`src/rtl/piso_serial_transmitter.sv`:
```
// -----------------------------------------------------------------------------
// piso_serial_transmitter
// Parallel-in, serial-out transmitter feeding a shift-register receiver.
// A WIDTH-bit word is accepted through a valid/ready handshake while idle and
// then presented one bit per cycle on serial_out, each bit qualified by
// shift_strobe. A one-cycle frame_done pulse follows the last bit.
//
// Ports
//   clockpulse    in   1      rising-edge clock
//   clear         in   1      asynchronous active-low reset
//   data_in       in   WIDTH  parallel word, sampled on accept
//   data_valid    in   1      source offers data_in
//   data_ready    out  1      high in IDLE (accept possible)
//   hold          in   1      pause transmission (only meaningful in SHIFT)
//   serial_out    out  1      registered serial bit stream
//   shift_strobe  out  1      registered; high when serial_out carries a bit
//   busy          out  1      high in SHIFT and DONE
//   frame_done    out  1      registered one-cycle pulse after the last bit
//
// serial_out, shift_strobe and frame_done come straight from flops, so hold
// acts through a register: hold seen high on a clock edge during SHIFT
// keeps the following cycle unstrobed, with serial_out frozen on the last
// bit that was presented.
// -----------------------------------------------------------------------------
module piso_serial_transmitter #(
  parameter int WIDTH      = 4,
  parameter bit MSB_FIRST  = 1'b1,
  parameter bit IDLE_LEVEL = 1'b0
) (
  input  logic             clockpulse,
  input  logic             clear,
  input  logic [WIDTH-1:0] data_in,
  input  logic             data_valid,
  output logic             data_ready,
  input  logic             hold,
  output logic             serial_out,
  output logic             shift_strobe,
  output logic             busy,
  output logic             frame_done
);

  localparam int CNT_W = $clog2(WIDTH);
  localparam logic [CNT_W-1:0] LAST_CNT = CNT_W'(WIDTH - 1);

  typedef enum logic [1:0] {
    ST_IDLE  = 2'd0,
    ST_SHIFT = 2'd1,
    ST_DONE  = 2'd2
  } state_t;

  state_t           state_r, state_s;
  logic [WIDTH-1:0] sreg_r, sreg_s;
  logic [CNT_W-1:0] cnt_r, cnt_s;
  logic             so_r, so_s;
  logic             strobe_r, strobe_s;
  logic             done_r, done_s;

  // Bit at the transmit end of the register.
  function automatic logic head_bit(input logic [WIDTH-1:0] w);
    return MSB_FIRST ? w[WIDTH-1] : w[0];
  endfunction

  // Move the register one place toward the transmit end.
  function automatic logic [WIDTH-1:0] shift_to_head(input logic [WIDTH-1:0] w);
    return MSB_FIRST ? {w[WIDTH-2:0], 1'b0} : {1'b0, w[WIDTH-1:1]};
  endfunction

  // Next-state and next-output logic for the frame FSM.
  always_comb begin
    state_s  = state_r;
    sreg_s   = sreg_r;
    cnt_s    = cnt_r;
    so_s     = so_r;
    strobe_s = 1'b0;
    done_s   = 1'b0;
    case (state_r)
      ST_IDLE: begin
        if (data_valid) begin
          state_s  = ST_SHIFT;
          sreg_s   = data_in;
          cnt_s    = {CNT_W{1'b0}};
          so_s     = head_bit(data_in);
          strobe_s = 1'b1;
        end else begin
          so_s = IDLE_LEVEL;
        end
      end
      ST_SHIFT: begin
        if (strobe_r) begin
          // The bit shown this cycle is consumed by the receiver at this edge.
          if (cnt_r == LAST_CNT) begin
            state_s = ST_DONE;
            so_s    = IDLE_LEVEL;
            done_s  = 1'b1;
          end else begin
            sreg_s = shift_to_head(sreg_r);
            cnt_s  = cnt_r + CNT_W'(1);
            if (hold) begin
              so_s = so_r;
            end else begin
              so_s     = head_bit(shift_to_head(sreg_r));
              strobe_s = 1'b1;
            end
          end
        end else begin
          // Paused: the register already holds the next bit at its head.
          if (hold) begin
            so_s = so_r;
          end else begin
            so_s     = head_bit(sreg_r);
            strobe_s = 1'b1;
          end
        end
      end
      ST_DONE: begin
        state_s = ST_IDLE;
        so_s    = IDLE_LEVEL;
      end
      default: begin
        state_s = ST_IDLE;
        sreg_s  = {WIDTH{1'b0}};
        cnt_s   = {CNT_W{1'b0}};
        so_s    = IDLE_LEVEL;
      end
    endcase
  end

  // State, datapath and output registers.
  always_ff @(posedge clockpulse or negedge clear) begin
    if (!clear) begin
      state_r  <= ST_IDLE;
      sreg_r   <= {WIDTH{1'b0}};
      cnt_r    <= {CNT_W{1'b0}};
      so_r     <= IDLE_LEVEL;
      strobe_r <= 1'b0;
      done_r   <= 1'b0;
    end else begin
      state_r  <= state_s;
      sreg_r   <= sreg_s;
      cnt_r    <= cnt_s;
      so_r     <= so_s;
      strobe_r <= strobe_s;
      done_r   <= done_s;
    end
  end

  assign data_ready   = (state_r == ST_IDLE);
  assign busy         = (state_r != ST_IDLE);
  assign serial_out   = so_r;
  assign shift_strobe = strobe_r;
  assign frame_done   = done_r;

endmodule

```
`config.mk`:
```
export PLATFORM = asap7
export DESIGN_NAME = piso_serial_transmitter
export DESIGN_NICKNAME = d
export VERILOG_FILES = /design/src/rtl/piso_serial_transmitter.sv
export SDC_FILE = /design/constraint.sdc
export NUM_CORES = 1
export LEC_CHECK = 0
export ABC_AREA = 1
export BUFFER_PORTS_ARGS = -buffer_cell BUFx2_ASAP7_75t_R
export CAP_MARGIN = 40
export CORE_MARGIN = 1
export CORE_UTILIZATION = 50
export CORNER = TC
export CTS_BUF_LIST = BUFx2_ASAP7_75t_R BUFx4_ASAP7_75t_R BUFx8_ASAP7_75t_R
export DETAILED_ROUTE_END_ITERATION = 10
export PLACE_DENSITY_LB_ADDON = 0.2
export SYNTH_ARGS = -nofsm -noshare
export SYNTH_HDL_FRONTEND = slang
export SYNTH_SLANG_ARGS = --single-unit
```
`constraint.sdc`:
```
# times in ps, capacitances in fF
create_clock -name clockpulse -period 260 [get_ports clockpulse]
set_clock_uncertainty 15 [all_clocks]
set_input_delay 13 -clock clockpulse [delete_from_list [all_inputs] [get_ports clockpulse]]
set_output_delay 13 -clock clockpulse [all_outputs]
set_load 2 [all_outputs]
```
==> flow_metrics.env, run 1 <==
export IMPL_drt_drc_violations_left=0
export IMPL_clockBufferDepth=2
export IMPL_overflow=0
export IMPL_final_nets=118
export IMPL_powerDensity_mw_per_mm2=23100
export IMPL_coreArea_sq_um=19.1
export IMPL_finalHoldViolCount=0
export IMPL_cts_sinks=11
export IMPL_status="completed"
export IMPL_syn_area_sq_um=9.99
export IMPL_holdPathStages=4
export IMPL_ys_async_sr_fraction_pct=100
export IMPL_synth_common_cells="INVx1 (12), DFFASRHQNx1 (11), OAI21x1 (10)"
export IMPL_setup_worst_path_class="flop to output pin"
export IMPL_design_die_area_sq_um=41.8
export IMPL_synth_cell_types=22
export IMPL_diodes=0
export IMPL_worstMarginPinSlew_ps=66.3
export IMPL_yosysWarnings=1
export IMPL_num_vias=705
export IMPL_wl_per_cell_um=1.18
export IMPL_setup_worst_path_start_class="flop"
export IMPL_drt_iter0_drc=5
export IMPL_fin_setup_tns_ps=0
export IMPL_required_ps=232
export IMPL_maxCapViolations=0
export IMPL_start_util_pct=52.2
export IMPL_setup_violations=0
export IMPL_worstSetupEndpointType="output pin"
export IMPL_hp_class="primary input to flop"
export IMPL_arrival_ps=208
export IMPL_root_buffer="BUFx2"
export IMPL_dpl_hpwl_um=131
export IMPL_synthTopCellsByArea="DFFASRHQNx1 (42%), OAI21x1 (12%), AOI21x1 (7.0%), INVx1 (5.3%), NAND2x1 (5.3%)"
export IMPL_die_x_um=6.47
export IMPL_finalMaxSlewViolations=0
export IMPL_min_period_ps=236
export IMPL_die_y_um=6.47
export IMPL_final_core_util_pct=69.1
export IMPL_p_leak_nw=8.50
export IMPL_cts_tree="done"
export IMPL_cts_resized_gates=0
export IMPL_first_pass_iters=2
export IMPL_clk_latency_ps=40
export IMPL_cts_buffers=3
export IMPL_r2r_cells=6
export IMPL_rsz0062_at_grt="false"
export IMPL_h_tree_depth=1
export IMPL_track_usage_pct=5.57
export IMPL_yosysSeqAreaShare_pct=41.8
export IMPL_rows=16
export IMPL_grt_pass1_vias=708
export IMPL_yosys_register_bits=11
export IMPL_syn_avg_cell_area_sq_um=0.141
export IMPL_detail_route_antenna_nets=0
export IMPL_gp_congestion=0.483
export IMPL_peakVddDrop_v=0.00687
export IMPL_synth_top_area_share_pct=41.8
export IMPL_clk_pin_slew_ps=20
export IMPL_n_fill_cell=105
export IMPL_yosysMostFrequentCell="INVx1"
export IMPL_power_total_mw=0.305
export IMPL_yosysTopAreaCell="DFFASRHQNx1"
export IMPL_grt_pass1_wl_um=292
export IMPL_finalWirelength_um=166
export IMPL_syn2layout_area_growth_pct=32.3
export IMPL_path_max_fanout=4
export IMPL_port_buffers=12
export IMPL_drive_above_1_share_pct=37.6
export IMPL_relSlewSlack_pct=79.3
export IMPL_max_freq_mhz=4230
export IMPL_grt_max_degree=12
export IMPL_synth_ff_type="DFFASRHQNx1"
export IMPL_syn_inst=71
export IMPL_viasPerCell=5.00
export IMPL_num_io_pins=13
export IMPL_regToRegSetupSlack_ps=30
export IMPL_finalCritPeriodShare_pct=90.9
==> cells by family (layout without fill, tap and decap cells) <==
family | count (synthesis) | in the layout | synth area share, %
and+or+nand+nor | 18 | 18 | 19.7
DFF | 11 | 11 | 41.8
buffers and inverters | 18 | 46 | 12.0
AOI/OAI and AO/OA | 23 | 23 | 26.1
other | 1 | 11 | 0.438
==> worst max-delay path, cell delays in order, from the launching register on <==
cell and delay, ps:
DFFASRHQNx1 78, BUFx3 34, NAND2x2 19, INVx1 13, BUFx2 23
==> routing by layer <==
layer / global-route usage, % / wire length, um
M5: 2.87 / 8
M7: 0 / 0
M6: 0 / 0
M3: 10.9 / 82
M4: 2.60 / 17
M2: 11.0 / 58
==> cell type report <==
type / instances / area [sq um] / area share, %
multi-input cells: 41 / 4.58 / 34.7
well taps: 32 / 0.933 / 7.06
inverters: 16 / 0.816 / 6.18
clock buffers: 4 / 0.292 / 2.21
repair buffers: 26 / 1.94 / 14.7
tie cells: 11 / 0.481 / 3.64
flip-flops and latches: 11 / 4.17 / 31.6
==> worst paths after layout <==
check                                 from      endpoint
worst max-delay path            state_r[0]    data_ready
worst min-delay path                  hold  shift_strobe
worst max register to register  state_r[0]    serial_out
worst min register to register   sreg_r[3]     sreg_r[3]
max in group asynchronous            clear    state_r[0]
min in group asynchronous            clear      cnt_r[1]
==> stage by stage <==
step | instance area [sq um] | hold WS (ps) | instances | worst slack, ps
6_report | 13.2 | 1.59 | 141 | 23.7
5_1_grt | 13.2 | 0.626 | 141 | 14.4
4_1_cts | 13.2 | 0.529 | 141 | 22.6
3_5_place_dp | 12.1 | 2.45 | 126 | 41.2
3_3_place_gp | 12.1 | 2.60 | 126 | 44.2
2_1_floorplan | 10.4 | -23.2 | 81 | 31.9
==> registers in the layout, indices dropped and copies added, names as in the netlist <==
register      count
sreg_r            4
cnt_r             2
state_r           2
frame_done        1
serial_out        1
shift_strobe      1
==> placed cells by master (no fill, tap or decap), drive strengths merged <==
cell | Yosys | routed
AOI21 | 6 | 6
INV | 16 | 16
OAI21 | 10 | 10
AND3 | 3 | 3
OA21 | 1 | 1
BUF | 2 | 30
OAI22 | 2 | 2
AND4 | 2 | 2
NAND2 | 8 | 8
AND2 | 1 | 1
OR2 | 1 | 1
DFFASRHQN | 11 | 11
NOR2 | 2 | 2
AO21 | 4 | 4
TIEHI | 1 | 11
NAND3 | 1 | 1
==> timing repair <==
item	in CTS	in global routing
hold buffers	11	0
setup buffers	0	0
hold endpoints to repair	18	0
==> where the power goes <==
part           leakage [nW]  switching [mW]  internal, mW
Sequential             1.80          0.0236        0.0734
Combinational          6.43           0.106        0.0708
Clock                 0.273          0.0161        0.0156
Power figures use the tool's default switching activity.
==> run 2: changes to the inputs <==
--- a/config.mk
+++ b/config.mk
@@ -8,8 +8,9 @@
 export ABC_AREA = 1
 export BUFFER_PORTS_ARGS = -buffer_cell BUFx2_ASAP7_75t_R
 export CAP_MARGIN = 40
+export CORE_ASPECT_RATIO = 0.8
 export CORE_MARGIN = 1
-export CORE_UTILIZATION = 50
+export CORE_UTILIZATION = 35
 export CORNER = TC
 export CTS_BUF_LIST = BUFx2_ASAP7_75t_R BUFx4_ASAP7_75t_R BUFx8_ASAP7_75t_R
 export DETAILED_ROUTE_END_ITERATION = 10
==> run 2 against run 1 <==
- via count rose by 3.3%
- fmax shrank 3.0%
- worst hold slack worse by 1.1 ps
- highest routed layer unchanged
- power is 1.2% higher
- register-to-register slack got worse by 10 ps
- non-clock buffer count up 1
- global-route usage fell by 0.28 points
- critical path depth stayed put
==> flow_metrics.env, run 2 (same netlist as run 1, synthesis figures left out) <==
export IMPL_cts_resized_gates=0
export IMPL_dpl_hpwl_um=145
export IMPL_m3_length_um=85
export IMPL_path_max_fanout=4
export IMPL_die_y_um=6.78
export IMPL_m4WireLength_um=15
export IMPL_n_fill_cell=165
export IMPL_overflow=0
export IMPL_cp_cell_sequence="BUFx3, NAND2x2, INVx1, BUFx2"
export IMPL_worst_path_buf_inv=3
export IMPL_rsz0062_at_grt="false"
export IMPL_h_tree_depth=1
export IMPL_syn2layout_area_growth_pct=33.6
export IMPL_grt_pass1_vias=784
export IMPL_seqPwrFrac_pct=31.8
export IMPL_min_period_ps=243
export IMPL_num_io_pins=13
export IMPL_grt_max_degree=12
export IMPL_fin_setup_tns_ps=0
export IMPL_worstSetupEndpointType="output pin"
export IMPL_top_layer="M5"
export IMPL_maxCapViolations=0
export IMPL_coreArea_sq_um=27.3
export IMPL_status="completed"
export IMPL_viasPerCell=5.06
export IMPL_design_die_area_sq_um=54.0
export IMPL_required_ps=232
export IMPL_cts_buffers=3
export IMPL_track_usage_pct=5.29
export IMPL_wl_m2_um=76
export IMPL_p_comb_share_pct=57.7
export IMPL_r2r_cells=5
export IMPL_final_cell_mix="BUFx2 (28), INVx1 (12), DFFASRHQNx1 (11), TIEHIx1 (11), OAI21x1 (10)"
export IMPL_layout_commonest_cell="BUFx2"
export IMPL_relSlewSlack_pct=78.4
export IMPL_cp_depth=4
export IMPL_top_register="sreg_r"
export IMPL_p_leak_nw=8.57
export IMPL_endpoint="data_ready"
export IMPL_drt_iter0_drc=17
export IMPL_p_sw_mw=0.149
export IMPL_finalHoldViolCount=0
export IMPL_port_buffers=12
export IMPL_first_pass_iters=2
export IMPL_post_cts_setup_buffers=0
export IMPL_r2r_end="serial_out"
export IMPL_clk_pin_slew_ps=21
export IMPL_num_vias=728
export IMPL_worstMarginPinSlew_ps=69.0
export IMPL_intPower_mw=0.160
export IMPL_cts_sinks=11
export IMPL_max_stage_delay_ps=83
export IMPL_root_buffer="BUFx2"
export IMPL_hp_class="primary input to asynchronous set/reset pin"
export IMPL_clockBufferDepth=2
export IMPL_die_x_um=7.97
export IMPL_wl_per_cell_um=1.30
export IMPL_final_nets=119
export IMPL_regToRegSetupSlack_ps=20
export IMPL_drive_above_1_share_pct=38.2
export IMPL_cts_tree="done"
export IMPL_setup_worst_path_class="flop to output pin"
export IMPL_drt_drc_violations_left=0
export IMPL_startpoint="state_r[1]"
export IMPL_setup_violations=0
export IMPL_swShare_pct=48.2
export IMPL_cp_slowest_cell="DFFASRHQNx1"
export IMPL_grt_pass1_wl_um=331
export IMPL_diodes=0
export IMPL_crit_family="flip-flops"
export IMPL_detail_route_antenna_nets=0
export IMPL_post_place_ws_ps=33.3
export IMPL_clk_latency_ps=40
export IMPL_max_freq_mhz=4110
export IMPL_reg2reg_from="state_r[1]"
export IMPL_largest_registers="sreg_r (4), cnt_r (2), state_r (2)"
export IMPL_worst_slack_ps=16.5
export IMPL_arrival_ps=215
export IMPL_setup_worst_path_start_class="flop"
export IMPL_largest_reg_flops=4
export IMPL_peakVddDrop_v=0.00330
export IMPL_start_util_pct=36.6
export IMPL_gp_congestion=0.471
export IMPL_power_share_clock_pct=10.5
export IMPL_rows=17
export IMPL_finalCritPeriodShare_pct=93.7
export IMPL_finalWirelength_um=187
export IMPL_powerDensity_mw_per_mm2=23200
export IMPL_finalMaxSlewViolations=0
run 2: cell count changes in the layout (fill, tap and decap cells not counted), sizes merged:
cell / before / now
BUF: 30 / 31
run 2: power groups by stage:
stage | combinational (mW) | clock [mW] | sequential, mW
6_report | 0.178 | 0.0324 | 0.0981
5_1_grt | 0.188 | 0.0347 | 0.0993
4_1_cts | 0.179 | 0.0334 | 0.0980
3_5_place_dp | 0.172 | 0 | 0.0996
3_3_place_gp | 0.173 | 0 | 0.0993
2_1_floorplan | 0.146 | 0 | 0.0981
run 2: layer usage:
layer	vias up	GRT usage, %
M2	389	11.0
M6	0	0
M1	293	-
M3	34	9.86
M7	-	0
M5	0	2.58
M4	12	2.74
run 2: worst min path at each step:
| stage | startpoint | end | slack [ps] |
|---|---|---|---|
| floorplan | clear | cnt_r[0] | -23 |
| finish | clear | sreg_r[1] | 0.5 |
| global placement | clear | sreg_r[1] | 4 |
| CTS | clear | sreg_r[1] | 0.2 |
| global route | clear | sreg_r[1] | 2 |
| detailed placement | clear | sreg_r[1] | 3 |
run 2: layout make-up:
cell class	instances	area, sq um	area share, %
clock buffer	4	0.292	2.19
sequential	11	4.17	31.3
timing repair buffer	27	2.01	15.1
tie	11	0.481	3.61
tap	34	0.991	7.43
multi-input combinational	41	4.58	34.3
inverter	16	0.816	6.12
run 2: worst reg2reg max path, stage by stage (launching register included):
cell and delay, ps:
DFFASRHQNx1 83, NAND2x2 41, AOI21x1 28, AND2x2 28, OAI21x1 11, BUFx2 19
run 2: metrics by stage:
| step | total power [mW] | hold slack, ps | utilization [%] | std cells | area, sq um |
|---|---|---|---|---|---|
| after floorplan | 0.244 | -23.2 | - | 81 | 10.4 |
| after global placement | 0.272 | 3.64 | 44.7 | 128 | 12.2 |
| after detailed placement | 0.272 | 3.16 | 44.7 | 128 | 12.2 |
| after CTS | 0.310 | 0.242 | 48.9 | 144 | 13.3 |
| after global routing | 0.322 | 1.90 | 48.9 | 144 | 13.3 |
| final | 0.309 | 0.458 | 48.9 | 144 | 13.3 |
run 2: repair_timing:
action	CTS	global route
hold endpoints to repair	18	0
hold buffers	12	0
endpoints found under the setup margin	0	0
==> run 3: changes to the inputs <==
--- a/config.mk
+++ b/config.mk
@@ -10,7 +10,7 @@
 export CAP_MARGIN = 40
 export CORE_ASPECT_RATIO = 0.8
 export CORE_MARGIN = 1
-export CORE_UTILIZATION = 35
+export CORE_UTILIZATION = 38
 export CORNER = TC
 export CTS_BUF_LIST = BUFx2_ASAP7_75t_R BUFx4_ASAP7_75t_R BUFx8_ASAP7_75t_R
 export DETAILED_ROUTE_END_ITERATION = 10
==> run 3 against run 2 <==
- worst setup slack got worse by 0.50 ps
- register-to-register slack improved by 2 ps
- core utilization rose by 5.6 points
- largest power group unchanged
==> flow_metrics.env, run 3 (same netlist as run 1, synthesis figures left out) <==
export IMPL_top_register="sreg_r"
export IMPL_instances_no_fill=143
export IMPL_layout_commonest_cell="BUFx2"
export IMPL_status="completed"
export IMPL_cp_slowest_cell="DFFASRHQNx1"
export IMPL_num_io_pins=13
export IMPL_max_stage_delay_ps=84
export IMPL_grt_pass1_wl_um=303
export IMPL_hp_class="primary input to flop"
export IMPL_dp_cells=126
export IMPL_max_freq_mhz=4100
export IMPL_num_vias=707
export IMPL_rsz0062_at_grt="false"
export IMPL_grt_max_degree=12
export IMPL_final_nets=120
export IMPL_peakVddDrop_v=0.00835
export IMPL_wl_m2_um=66
export IMPL_detail_route_antenna_nets=0
export IMPL_clk_pin_slew_ps=21
export IMPL_clockBufferDepth=2
export IMPL_h_tree_depth=1
export IMPL_m4WireLength_um=18
export IMPL_worstSetupEndpointType="output pin"
export IMPL_port_buffers=12
export IMPL_finalMaxSlewViolations=0
export IMPL_post_place_ws_ps=34.0
export IMPL_drt_drc_violations_left=0
export IMPL_final_core_util_pct=54.5
export IMPL_cts_tree="done"
export IMPL_design_die_area_sq_um=50.9
export IMPL_powerDensity_mw_per_mm2=22900
export IMPL_cp_cell_sequence="BUFx3, NAND2x2, INVx1, BUFx2"
export IMPL_diodes=0
export IMPL_coreArea_sq_um=24.5
export IMPL_m3_length_um=74
export IMPL_syn2layout_area_growth_pct=33.7
export IMPL_worst_slack_ps=16.0
export IMPL_path_max_fanout=4
export IMPL_dpl_hpwl_um=134
export IMPL_track_usage_pct=4.76
export IMPL_setup_worst_path_start_class="flop"
export IMPL_largest_registers="sreg_r (4), cnt_r (2), state_r (2)"
export IMPL_largest_reg_flops=4
export IMPL_die_x_um=7.73
export IMPL_crit_family="flip-flops"
export IMPL_setup_violations=0
export IMPL_worst_path_buf_inv=3
export IMPL_holdPathStages=6
export IMPL_first_pass_iters=2
export IMPL_cts_sinks=11
export IMPL_r2r_cells=6
export IMPL_viasPerCell=4.94
export IMPL_drive_above_1_share_pct=38.7
export IMPL_fin_setup_tns_ps=0
export IMPL_grt_pass1_vias=768
export IMPL_min_period_ps=244
export IMPL_relSlewSlack_pct=79.1
export IMPL_overflow=0
export IMPL_p_leak_nw=8.64
export IMPL_setup_worst_path_class="flop to output pin"
export IMPL_start_util_pct=40.8
export IMPL_finalCritPeriodShare_pct=93.8
export IMPL_maxCapViolations=0
export IMPL_required_ps=232
export IMPL_cp_depth=4
export IMPL_clk_latency_ps=40
export IMPL_finalWirelength_um=165
export IMPL_die_y_um=6.59
export IMPL_gp_congestion=0.461
export IMPL_cts_buffers=3
export IMPL_final_cell_mix="BUFx2 (29), INVx1 (12), DFFASRHQNx1 (11), TIEHIx1 (11), OAI21x1 (10)"
export IMPL_worstMarginPinSlew_ps=66.8
export IMPL_rows=16
export IMPL_finalHoldViolCount=0
export IMPL_arrival_ps=216
export IMPL_drt_iter0_drc=8
export IMPL_root_buffer="BUFx2"
export IMPL_wl_per_cell_um=1.15
run 3: cell count changes in the layout (fill, tap and decap cells not counted), sizes merged:
cell	previous run	this run
BUF	31	32
run 3: worst min-delay path, stage by stage:
cell and delay [ps]:
BUFx2 15, BUFx2 17, INVx1 8, OAI22x1 9, OAI21x1 8, NAND2x1 8
run 3: where the power goes:
group          switching [mW]  total, mW  internal, mW  leakage [nW]
registers              0.0249     0.0983        0.0734          1.80
clock network          0.0167     0.0323        0.0156         0.273
logic                   0.104      0.175        0.0712          6.57
total                   0.146      0.306         0.160          8.64
run 3: per-stage QoR:
step           hold slack (ps)  power, mW  instance area, sq um
2_1_floorplan            -23.2      0.244                  10.4
3_3_place_gp              2.50      0.270                  12.1
3_5_place_dp              2.92      0.270                  12.1
4_1_cts                   5.35      0.308                  13.4
5_1_grt                   5.96      0.320                  13.4
6_report                  6.18      0.306                  13.4
run 3: what timing repair did:
item	in CTS	in global routing
hold endpoints to repair	18	0
hold buffers	13	0
resized for setup	0	0
setup buffers	0	0
run 3: final cells by class:
cell class	count	area, sq um
multi-input combinational	41	4.58
inverter	16	0.816
fill	137	11.1
tap	32	0.933
tie	11	0.481
timing repair buffer	28	2.08
sequential	11	4.17
clock buffer	4	0.292
run 3: worst paths after layout:
check,slack [ps],endpoint,start
min in group asynchronous,15,sreg_r[1],clear
hold reg to reg,42,sreg_r[3],sreg_r[3]
hold / removal,6,sreg_r[2],data_in[2]
setup / recovery,16,data_ready,state_r[0]
setup reg to reg,22,serial_out,state_r[0]
max in group asynchronous,196,serial_out,clear
run 3: metal layers:
metal  vias up  global-route usage (%)  part of all wire, %
M7           -                       0                    0
M6           0                       0                    0
M5           0                    1.80                  3.6
M4          10                    3.05                   11
M3          33                    9.07                   45
M2         369                    9.54                   40
M1         295                       -                    -
